## src/rtl/fetch_unit.sv

```systemverilog
// Instruction fetch unit: PC/LR registers plus a two-state fetch FSM that
// issues one instruction memory read at a time and captures the response into INST.
//
// state | meaning
// IDLE  | no fetch outstanding
// WAIT  | fetch outstanding, waiting for imem_ready or timeout
module fetch_unit (
  input  logic        clock,
  input  logic        reset,
  input  logic        Inst_en,
  input  logic        PC_WE,
  input  logic [1:0]  PC_SRC,
  input  logic        LR_EN,
  input  logic [7:0]  alu_result,
  input  logic [7:0]  mem_buff,
  input  logic        imem_ready,
  input  logic [15:0] imem_rdata,
  output logic [15:0] INST,
  output logic [7:0]  PC,
  output logic [7:0]  LR,
  output logic        imem_req,
  output logic [7:0]  imem_addr,
  output logic        fetch_busy,
  output logic        inst_valid,
  output logic        bus_err
);

  typedef enum logic {
    IDLE = 1'b0,
    WAIT = 1'b1
  } state_t;

  localparam logic [3:0] WAIT_LAST = 4'd14;

  state_t      state;
  logic [7:0]  addr_reg;
  logic [3:0]  wait_cnt;
  logic [7:0]  pc_next;

  always_comb begin
    pc_next = alu_result;
    case (PC_SRC)
      2'b00:   pc_next = alu_result;
      2'b01:   pc_next = LR;
      2'b10:   pc_next = INST[7:0];
      2'b11:   pc_next = mem_buff;
      default: pc_next = alu_result;
    endcase
  end

  // PC and LR update independently of the fetch FSM; LR always sees the old PC.
  always_ff @(posedge clock or negedge reset) begin
    if (!reset) begin
      PC <= 8'h00;
      LR <= 8'h00;
    end else begin
      if (PC_WE) PC <= pc_next;
      if (LR_EN) LR <= PC;
    end
  end

  always_ff @(posedge clock or negedge reset) begin
    if (!reset) begin
      state      <= IDLE;
      addr_reg   <= 8'h00;
      wait_cnt   <= 4'd0;
      INST       <= 16'h0000;
      inst_valid <= 1'b0;
      bus_err    <= 1'b0;
    end else begin
      inst_valid <= 1'b0;
      case (state)
        IDLE: begin
          if (Inst_en) begin
            addr_reg <= PC;
            wait_cnt <= 4'd0;
            state    <= WAIT;
          end
        end
        WAIT: begin
          if (Inst_en) bus_err <= 1'b1;
          // A response on the timeout edge still wins over the timeout.
          if (imem_ready) begin
            INST       <= imem_rdata;
            inst_valid <= 1'b1;
            state      <= IDLE;
          end else if (wait_cnt == WAIT_LAST) begin
            wait_cnt <= wait_cnt + 4'd1;
            bus_err  <= 1'b1;
            state    <= IDLE;
          end else begin
            wait_cnt <= wait_cnt + 4'd1;
          end
        end
        default: state <= IDLE;
      endcase
    end
  end

  assign imem_req   = (state == WAIT);
  assign imem_addr  = addr_reg;
  assign fetch_busy = imem_req;

endmodule

```

## config.mk

```make
export PLATFORM = ihp-sg13g2
export DESIGN_NAME = fetch_unit
export DESIGN_NICKNAME = d
export VERILOG_FILES = /design/src/rtl/fetch_unit.sv
export SDC_FILE = /design/constraint.sdc
export NUM_CORES = 1
export LEC_CHECK = 0
export BUFFER_PORTS_ARGS = -buffer_cell sg13g2_buf_4
export CAP_MARGIN = 0
export CORE_MARGIN = 25
export CORE_UTILIZATION = 54
export DETAILED_ROUTE_END_ITERATION = 8
export PLACE_DENSITY_LB_ADDON = 0.2
export SKIP_LAST_GASP = 1
export SYNTH_ARGS = -nofsm -noshare
export SYNTH_HDL_FRONTEND = slang
export SYNTH_SLANG_ARGS = --single-unit
```

## constraint.sdc

```tcl
create_clock -name clock -period 1.4 [get_ports clock]
set_clock_uncertainty 0.05 [all_clocks]
set_input_delay 0.07 -clock clock [delete_from_list [all_inputs] [get_ports clock]]
set_output_delay 0.07 -clock clock [all_outputs]
set_load 0.1 [all_outputs]
```

==> out/qor.tcl, run 1 <==
set qor(netlist_area_sq_um) 3808
set qor(timing.critical_path.arrival_ns) 0.94
set qor(design.die.area_sq_um) 17950
set qor(htree_levels) 3
set qor(die_w_microns) 134.0
set qor(number_of_clock_buffers_inserted_by_tritoncts) 9
set qor(placement.cell_area_sq_um) 4919
set qor(place.port_buffers) 83
set qor(drt_first_iter_violations) 63
set qor(cts_tree) {built}
set qor(total_length_of_routed_metal3_wires_mm) 3.906
set qor(count_of_fill_cells_added_during_filler_insertion) 222
set qor(drc_violations_left) 0
set qor(max_freq_mhz) 944.4
set qor(core_sq_um) 6630
set qor(detailroute.wirelength.metal4_microns) 153
set qor(clock-sinks) 47
set qor(drtAntennaViolNets) 0
set qor(maxCapViolations) 0
set qor(drt-wirelength-per-cell_microns) 34.38
set qor(postSynthRegisterBits) 47
set qor(synth.net_count) 174
set qor(critPathKind) {reg2out}
set qor(ios) 84
set qor(metal2_length_mm) 4.433
set qor(proportion_of_synthesized_chip_area_in_sequential_cells_pct) 60.46
set qor(cts-root-to-sink-buffers) 2
set qor(synth.yosys.warnings) 1
set qor(synthToLayoutAreaGrowth_pct) 40.02
set qor(highest-signal-layer) {Metal4}
set qor(timing.final.max_slew_violations) 0
set qor(final_critical_period_ns) 1.059
set qor(n_tap_cell) 0
set qor(post_cts_resized) 0
set qor(final_util_pct) 80.43
set qor(final_common_cell) {sg13g2_buf_4}
set qor(cp_max_fo) 6
set qor(globalRouteTotalUtil_pct) 6.822
set qor(placementRows) 21
set qor(firstDrtPassIters) 4
set qor(cell_count_after_synthesis) 134
set qor(finalSetupViolCount) 0
set qor(finalNetCount) 288
set qor(start_kind) {flop}
set qor(drive_above_1_share_pct) 38.46
set qor(rsz_0062_raised_after_global_routing) {no}
set qor(gp_congestion) 0.5818
set qor(antenna-diode-count) 0
set qor(clk_latency_ns) 0.22
set qor(drv_fanout) 0
set qor(final.setup.tns_ns) 0
set qor(postRouteWirelength_mm) 8.493
set qor(timing_worst_slew_pin_value_ns) 0.2316
set qor(cts-root-buf) {sg13g2_buf_4}
set qor(irDropWorstVdd_uv) 7436
set qor(detailroute.via_count) 1456
set qor(hpwl_mm) 6.866
set qor(max_slew_margin_pct) 90.76
set qor(synth.avg_cell_area_sq_um) 28.42
set qor(antenna_found_initial) 0
set qor(cts_setup_buffers) 0
set qor(grt_first_pass_wirelength_mm) 12.72
set qor(hold_viol) 0
set qor(element_type_at_the_critical_path_end) {primary output}
set qor(crit_required_ns) 1.28
set qor(min-delay-path-class) {in2reg}
set qor(postLayoutCellArea_sq_um) 5333
set qor(overflow) 0
set qor(grt_max_degree) 9
set qor(commonest_non_fill_non_tap_cells_in_the_layout) {sg13g2_buf_4, sg13g2_dfrbpq_1, sg13g2_mux2_1}
set qor(synth.lib_cells_used.distinct) 22
set qor(die_h_microns) 134.0
set qor(result_of_the_run) {finished, final reports clean}
set qor(grt_pass1_vias) 1651
set qor(initial_utilization_pct) 57.44
set qor(cts_hold_buffers) 17
set qor(routed_via_density) 5.895
set qor(final.period_utilization_pct) 75.64
set qor(path_clk_slew_ns) 0.04
set qor(power_density_over_cell_area_nw_per_um2) 963.5
set qor(power.leakage_nw) 137.1
==> cell type report <==
| type | count | area [sq um] | share of cell area [%] |
|---|---|---|---|
| clock buffers | 9 | 130.6 | 2.450 |
| clock inverters | 1 | 5.443 | 0.1021 |
| inverters | 3 | 16.33 | 0.3062 |
| multi-input cells | 75 | 1305 | 24.46 |
| flip-flops and latches | 47 | 2302 | 43.18 |
| repair buffers | 112 | 1573 | 29.50 |
==> worst max-delay path, cell delays in order, from the launching register on <==
cell and delay, ns:
sg13g2_dfrbpq_1 0.23, sg13g2_buf_1 0.15, sg13g2_buf_1 0.14, sg13g2_buf_4 0.20
==> per-stage QoR <==
stage	hold WS [ns]	worst slack, ns	std cells	power [mW]
final	0.02689	0.3411	247	5.138
after global routing	0.005827	0.2297	247	5.311
after CTS	0.01376	0.3283	247	5.168
after detailed placement	0.2154	0.4138	220	4.635
after global placement	0.2148	0.4853	220	4.594
after floorplan	0.1170	0.3017	134	4.002
==> layer usage <==
layer | vias to the layer above | GRT usage [%]
Metal1 | 759 | -
Metal2 | 669 | 17.47
Metal3 | 28 | 10.60
Metal4 | 0 | 0
Metal5 | - | 0
==> final timing paths <==
kind,from,to,slack (ns),cells past startpoint
max in group asynchronous,reset,INST[6],0.46,4
worst max-delay path,fetch_busy,fetch_busy,0.34,3
min in group asynchronous,reset,INST[15],0.37,2
worst min-delay path,Inst_en,wait_cnt[0],0.03,3
worst max register to register,fetch_busy,INST[3],0.42,3
worst min register to register,imem_addr[3],imem_addr[3],0.27,1
==> state kept, by name (all words and copies together), names as in the netlist <==
register,cells
wait_cnt,4
bus_err,1
LR,8
INST,16
fetch_busy,1
inst_valid,1
imem_addr,8
PC,8
==> cell families after synthesis <==
kind of cell | synth area share [%]
flip-flops | 60.46
AND/OR/NAND/NOR | 4.717
multiplexers | 27.54
XOR/XNOR | 0.3811
buffers and inverters | 5.288
AO/OA/AOI/OAI | 1.620
==> synth_stat cells <==
master | instances | area, sq um
sg13g2_buf_2 | 2 | 18.14
sg13g2_dfrbpq_1 | 47 | 2302
sg13g2_a21oi_1 | 2 | 18.14
sg13g2_buf_16 | 2 | 90.72
sg13g2_nand2_1 | 2 | 14.52
sg13g2_a21o_1 | 2 | 25.40
sg13g2_mux4_1 | 8 | 304.8
sg13g2_o21ai_1 | 2 | 18.14
sg13g2_nor3_1 | 1 | 9.072
sg13g2_or3_1 | 2 | 25.40
sg13g2_nand2b_1 | 4 | 36.29
sg13g2_nand3_1 | 3 | 27.22
sg13g2_nand4_1 | 1 | 10.89
sg13g2_nor2b_1 | 4 | 36.29
sg13g2_nand2_2 | 1 | 10.89
sg13g2_buf_8 | 2 | 47.17
sg13g2_buf_4 | 1 | 14.52
sg13g2_xnor2_1 | 1 | 14.52
sg13g2_buf_1 | 2 | 14.52
sg13g2_and2_1 | 1 | 9.072
sg13g2_mux2_1 | 41 | 743.9
sg13g2_inv_1 | 3 | 16.33
==> power breakdown <==
part,switching [mW],total [mW],internal [mW]
combinational,1.48,2.16,0.680
clock,0.265,0.503,0.238
sequential,0.192,2.47,2.28
total,1.94,5.14,3.20
No activity file was read; power rests on OpenSTA's default activity.
==> run 2: changes to the inputs <==
Settings changed: CORE_UTILIZATION 54 to 45.
Clock period 1.4 ns to 0.9 ns, I/O delays scaled along.
==> out/qor.tcl, run 2 (synthesis gave the netlist of run 1 again) <==
set qor(result_of_the_run) {finished, final reports clean}
set qor(finalSetupViolCount) 0 ;# unchanged
set qor(final.setup.tns_ns) 0 ;# unchanged
set qor(initial_utilization_pct) 48.03 ;# -9.4 points
set qor(placementRows) 23 ;# +9.5%
set qor(largest-register) {INST}
set qor(rsz_0062_raised_after_global_routing) {yes}
set qor(cts-root-buf) {sg13g2_buf_4}
set qor(routed_via_density) 5.582 ;# -5.3%
set qor(globalRouteTotalUtil_pct) 6.048 ;# -0.77 points
set qor(firstDrtPassIters) 4 ;# unchanged
set qor(final_common_cell) {sg13g2_buf_4}
set qor(crit_required_ns) 0.81 ;# -0.47 ns
set qor(final_critical_period_ns) 0.8791
set qor(timing.final.ws_setup_ns) 0.02087 ;# -0.3202 ns
set qor(cp_slowest_stage_delay_ns) 0.21 ;# -0.02 ns
set qor(die_h_microns) 142.0 ;# +6.0%
set qor(multi_input_gate_area_sq_um) 1305 ;# unchanged
set qor(power_density_over_cell_area_nw_per_um2) 1487 ;# +54%
set qor(element_type_at_the_critical_path_end) {primary output}
set qor(drt-wirelength-per-cell_microns) 33.95 ;# -1.3%
set qor(register_area_sq_um) 2333 ;# +1.3%
set qor(start_kind) {flop}
set qor(htree_levels) 3 ;# unchanged
set qor(critPathKind) {reg2out}
set qor(final.period_utilization_pct) 97.68
set qor(finalNetCount) 292 ;# +1.4%
set qor(power.leakage_nw) 208.1 ;# +52%
set qor(antenna-diode-count) 0 ;# unchanged
set qor(pre_cts_ws_ns) 0.09404 ;# -0.3198 ns
set qor(drc_violations_left) 0 ;# unchanged
set qor(synthToLayoutAreaGrowth_pct) 43.93
set qor(timing.final.max_slew_violations) 0 ;# unchanged
set qor(timing.critical_path.max_delay_family) {buffers and inverters}
set qor(irDropWorstVdd_uv) 6120 ;# -18%
set qor(cp_max_fo) 6 ;# unchanged
set qor(critical-path-slowest-cell) {sg13g2_dfrbpq_2}
set qor(gp_congestion) 0.5441 ;# -6.5%
set qor(grt_first_pass_wirelength_mm) 12.74 ;# +0.11%
set qor(maxCapViolations) 0 ;# unchanged
set qor(metal2_length_mm) 4.786 ;# +8.0%
set qor(grt_max_degree) 9 ;# unchanged
set qor(overflow) 0 ;# unchanged
set qor(detailroute.wirelength.metal4_microns) 121 ;# -21%
set qor(path_clk_slew_ns) 0.05 ;# about the same
set qor(total_length_of_routed_metal3_wires_mm) 3.783 ;# -3.1%
set qor(clock-sinks) 47 ;# unchanged
set qor(drv_fanout) 0 ;# unchanged
set qor(hold_viol) 0 ;# unchanged
set qor(path_cells) {buf_1 -> buf_4}
set qor(timing.critical_path.arrival_ns) 0.78 ;# -0.16 ns
set qor(hpwl_mm) 6.940 ;# +1.1%
set qor(number_of_clock_buffers_inserted_by_tritoncts) 9 ;# unchanged
set qor(cts_tree) {built}
set qor(timing_worst_slew_pin_value_ns) 0.2288 ;# -0.002831 ns
set qor(drive_above_1_share_pct) 45.70 ;# +7.2 points
set qor(clk_latency_ns) 0.23 ;# about the same
set qor(drt_first_iter_violations) 71 ;# +13%
set qor(commonest_non_fill_non_tap_cells_in_the_layout) {sg13g2_buf_4, sg13g2_mux2_1, sg13g2_dfrbpq_1}
set qor(count_of_fill_cells_added_during_filler_insertion) 336 ;# +51%
set qor(design.die.area_sq_um) 20160 ;# +12%
set qor(max_freq_mhz) 1137
set qor(postRouteWirelength_mm) 8.691 ;# +2.3%
set qor(place.port_buffers) 83 ;# unchanged
set qor(cts-root-to-sink-buffers) 2 ;# unchanged
set qor(detailroute.via_count) 1429 ;# -1.9%
set qor(die_w_microns) 142.0 ;# +6.0%
set qor(ios) 84 ;# unchanged
set qor(min-delay-path-class) {in2reg}
set qor(core_sq_um) 7929 ;# +20%
set qor(antenna_found_initial) 0 ;# unchanged
set qor(max_slew_margin_pct) 90.88 ;# +0.11 points
set qor(drtAntennaViolNets) 0 ;# unchanged
set qor(timing.critical_path.buf_inv) 2 ;# -1
set qor(flip_flop_count_of_the_largest_register_all_copies_and_words_added) 16 ;# unchanged
set qor(n_tap_cell) 0 ;# unchanged
set qor(grt_pass1_vias) 1646 ;# -0.30%
-- run 2: cell types whose count changed in the layout (fill, tap and decap cells not counted), sizes merged --
cell | previous run | this run
buf | 104 | 111
dlygate4sd3 | 17 | 19
-- run 2: worst reg2reg max path: cells and delay by family (launching register included) --
kind,cells,stage delay (ns)
simple gates,2,0.25
flops,1,0.21
buf+inv,1,0.14
compound gates,1,0.07
-- run 2: what timing repair did --
item | in CTS | in global routing
endpoints found under the setup margin | 0 | 11
hold endpoints to repair | 20 | 0
setup buffers | 0 | 0
resized for setup | 0 | 3
hold buffers | 19 | 0
-- run 2: layout make-up --
class / instances / area share, %
Sequential cell: 47 / 42.57
Clock inverter: 1 / 0.09930
Inverter: 3 / 0.2979
Timing Repair Buffer: 116 / 30.19
Multi-Input combinational cell: 75 / 23.80
Clock buffer: 14 / 3.045
-- run 2: through the flow --
stage | cell area, sq um | utilization [%] | instances | total power, mW | hold slack, ns
3_3_place_gp | 4986 | 62.88 | 222 | 7.215 | 0.1893
2_1_floorplan | 3839 | - | 134 | 6.274 | 0.09201
6_report | 5481 | 69.13 | 256 | 8.153 | 0.02354
3_5_place_dp | 4986 | 62.88 | 222 | 7.264 | 0.1903
5_1_grt | 5481 | 69.13 | 256 | 8.443 | 0.007967
4_1_cts | 5469 | 68.97 | 256 | 8.208 | 0.01663
-- run 2: per-layer routing --
metal   track usage, %  part of all wire [%]  up-vias
Metal1               -                     -      769
Metal2           15.43                    55      647
Metal3           9.374                    44       13
Metal4         0.09298                   1.4        0
Metal5               0                     0        -
-- run 2: power by group --
| group | internal, mW | switching (mW) | total [mW] |
|---|---|---|---|
| registers | 3.59 | 0.289 | 3.88 |
| clock network | 0.434 | 0.468 | 0.902 |
| logic | 1.08 | 2.29 | 3.37 |
-- run 2: path summary, 6_finish.rpt --
kind                       startpoint           to  slack, ns  cells after the start
setup / recovery           fetch_busy   fetch_busy       0.02                      2
hold / removal                  PC_WE        PC[5]       0.02                      2
setup reg to reg           fetch_busy  wait_cnt[2]       0.07                      4
hold reg to reg               bus_err      bus_err       0.26                      2
max in group asynchronous       reset     INST[15]       0.16                      3
min in group asynchronous       reset      INST[6]       0.34                      2
==> run 3: changes to the inputs <==
Settings changed: SETUP_SLACK_MARGIN from default to 0.2.
==> out/qor.tcl, run 3 (synthesis gave the netlist of run 1 again) <==
set qor(pre_cts_ws_ns) 0.08088 ;# -0.01317 ns
set qor(maxCapViolations) 0 ;# unchanged
set qor(cts-root-buf) {sg13g2_buf_4}
set qor(gp_congestion) 0.5878 ;# +8.0%
set qor(final_util_pct) 77.30 ;# +8.2 points
set qor(cts-root-to-sink-buffers) 2 ;# unchanged
set qor(critical-path-slowest-cell) {sg13g2_dfrbpq_2}
set qor(hpwl_mm) 7.020 ;# +1.2%
set qor(hold_viol) 0 ;# unchanged
set qor(timing.critical_path.buf_inv) 1 ;# -1
set qor(finalSetupViolCount) 0 ;# unchanged
set qor(element_type_at_the_critical_path_end) {flop}
set qor(max_slew_margin_pct) 90.05 ;# -0.82 points
set qor(timing_worst_slew_pin_value_ns) 0.2494 ;# +0.02061 ns
set qor(path_cells) {buf_8 -> nand2_2 -> or3_1 -> a21oi_1}
set qor(ios) 84 ;# unchanged
set qor(detailroute.via_count) 1538 ;# +7.6%
set qor(start_kind) {flop}
set qor(cp_slowest_stage_delay_ns) 0.24 ;# +0.03 ns
set qor(initial_utilization_pct) 48.03 ;# unchanged
set qor(synthToLayoutAreaGrowth_pct) 60.93
set qor(globalRouteTotalUtil_pct) 6.427 ;# +0.38 points
set qor(placementRows) 23 ;# unchanged
set qor(power_density_over_cell_area_nw_per_um2) 1465 ;# -1.5%
set qor(timing.critical_path.max_delay_family) {flip-flops}
set qor(drv_fanout) 0 ;# unchanged
set qor(cp_max_fo) 6 ;# unchanged
set qor(irDropWorstVdd_uv) 12870 ;# +110%
set qor(commonest_non_fill_non_tap_cells_in_the_layout) {sg13g2_buf_4, sg13g2_buf_8, sg13g2_mux2_1}
set qor(timing.critical_path.arrival_ns) 0.83 ;# +0.05 ns
set qor(htree_levels) 3 ;# unchanged
set qor(result_of_the_run) {finished, final reports clean}
set qor(firstDrtPassIters) 4 ;# unchanged
set qor(drt-wirelength-per-cell_microns) 34.41 ;# +1.3%
set qor(timing.final.max_slew_violations) 0 ;# unchanged
set qor(max_freq_mhz) 1289 ;# +13%
set qor(grt_first_pass_wirelength_mm) 13.52 ;# +6.2%
set qor(die_h_microns) 142.0 ;# unchanged
set qor(rsz_0062_raised_after_global_routing) {yes}
set qor(final_critical_period_ns) 0.7757 ;# -0.1035 ns
set qor(count_of_fill_cells_added_during_filler_insertion) 279 ;# -17%
set qor(cts_tree) {built}
set qor(largest-register) {INST}
set qor(critPathKind) {reg2reg}
set qor(min-delay-path-class) {in2reg}
set qor(place.port_buffers) 83 ;# unchanged
set qor(design.die.area_sq_um) 20160 ;# unchanged
set qor(power.leakage_nw) 189.3 ;# -9.1%
set qor(grt_pass1_vias) 1728 ;# +5.0%
set qor(crit_required_ns) 0.96 ;# +0.15 ns
set qor(flip_flop_count_of_the_largest_register_all_copies_and_words_added) 16 ;# unchanged
set qor(final.period_utilization_pct) 86.18 ;# -11 points
set qor(final.setup.tns_ns) 0 ;# unchanged
set qor(number_of_clock_buffers_inserted_by_tritoncts) 9 ;# unchanged
set qor(finalNetCount) 309 ;# +5.8%
set qor(postRouteWirelength_mm) 9.427 ;# +8.5%
set qor(timing.final.ws_setup_ns) 0.1243 ;# +0.1035 ns
set qor(antenna_found_initial) 0 ;# unchanged
set qor(postLayoutCellArea_sq_um) 6129 ;# +12%
set qor(drt_first_iter_violations) 110 ;# +55%
set qor(path_clk_slew_ns) 0.05 ;# about the same
set qor(grt_max_degree) 9 ;# unchanged
set qor(clock-sinks) 47 ;# unchanged
set qor(die_w_microns) 142.0 ;# unchanged
set qor(drive_above_1_share_pct) 53.65 ;# +7.9 points
set qor(overflow) 0 ;# unchanged
set qor(clk_latency_ns) 0.23 ;# about the same
set qor(antenna-diode-count) 0 ;# unchanged
set qor(placement.cell_area_sq_um) 5028 ;# +0.84%
set qor(core_sq_um) 7929 ;# unchanged
set qor(final_common_cell) {sg13g2_buf_4}
set qor(routed_via_density) 5.613 ;# +0.56%
set qor(drc_violations_left) 0 ;# unchanged
set qor(n_tap_cell) 0 ;# unchanged
set qor(drtAntennaViolNets) 0 ;# unchanged
[run 3: through the flow]
step	hold WS, ns	std cells	total power [mW]
floorplan	0.09201	134	6.298
global placement	0.1892	223	7.239
detailed placement	0.1904	223	7.301
CTS	0.004043	265	8.789
global route	0.001423	274	9.261
finish	0.01554	274	8.977
[run 3: path summary, 6_finish.rpt]
path	from	endpoint	slack, ns	cells past startpoint
worst max-delay path	fetch_busy	wait_cnt[2]	0.12	4
worst min-delay path	imem_ready	bus_err	0.02	3
worst max register to register	fetch_busy	wait_cnt[2]	0.12	4
worst min register to register	bus_err	bus_err	0.28	2
max in group asynchronous	reset	PC[3]	0.36	2
min in group asynchronous	reset	imem_addr[7]	0.05	2
[run 3: layout make-up]
type / count / area [sq um] / share of cell area, %
repair buffers: 133 / 2234 / 36.44
flip-flops and latches: 47 / 2370 / 38.66
clock inverters: 1 / 5.443 / 0.08881
multi-input cells: 75 / 1330 / 21.70
clock buffers: 15 / 174.2 / 2.842
inverters: 3 / 16.33 / 0.2664
[run 3: metal layers]
| metal | GRT usage [%] | vias up | wire [microns] |
|---|---|---|---|
| Metal2 | 16.13 | 713 | 5162 |
| Metal1 | - | 807 | - |
| Metal4 | 0.3022 | 0 | 186 |
| Metal5 | 0 | - | 0 |
| Metal3 | 10.01 | 18 | 4078 |
[run 3: power breakdown]
part           internal [mW]  total (mW)  switching [mW]
sequential              3.65        4.03           0.387
combinational           1.67        4.02            2.35
clock                  0.446       0.920           0.474
[run 3: what timing repair did]
| item | CTS | global route |
|---|---|---|
| setup buffers | 7 | 9 |
| hold buffers | 19 | 0 |
| gates resized for setup | 44 | 25 |
| endpoints found under the hold margin | 21 | 0 |
| setup endpoints to repair | 66 | 52 |
| pin swaps | 3 | 2 |
[run 3: worst reg2reg max path, stage by stage, from the launching register on]
cell and delay [ns]:
sg13g2_dfrbpq_2 0.24, sg13g2_buf_8 0.10, sg13g2_nand2_2 0.05, sg13g2_or3_1 0.13, sg13g2_a21oi_1 0.08
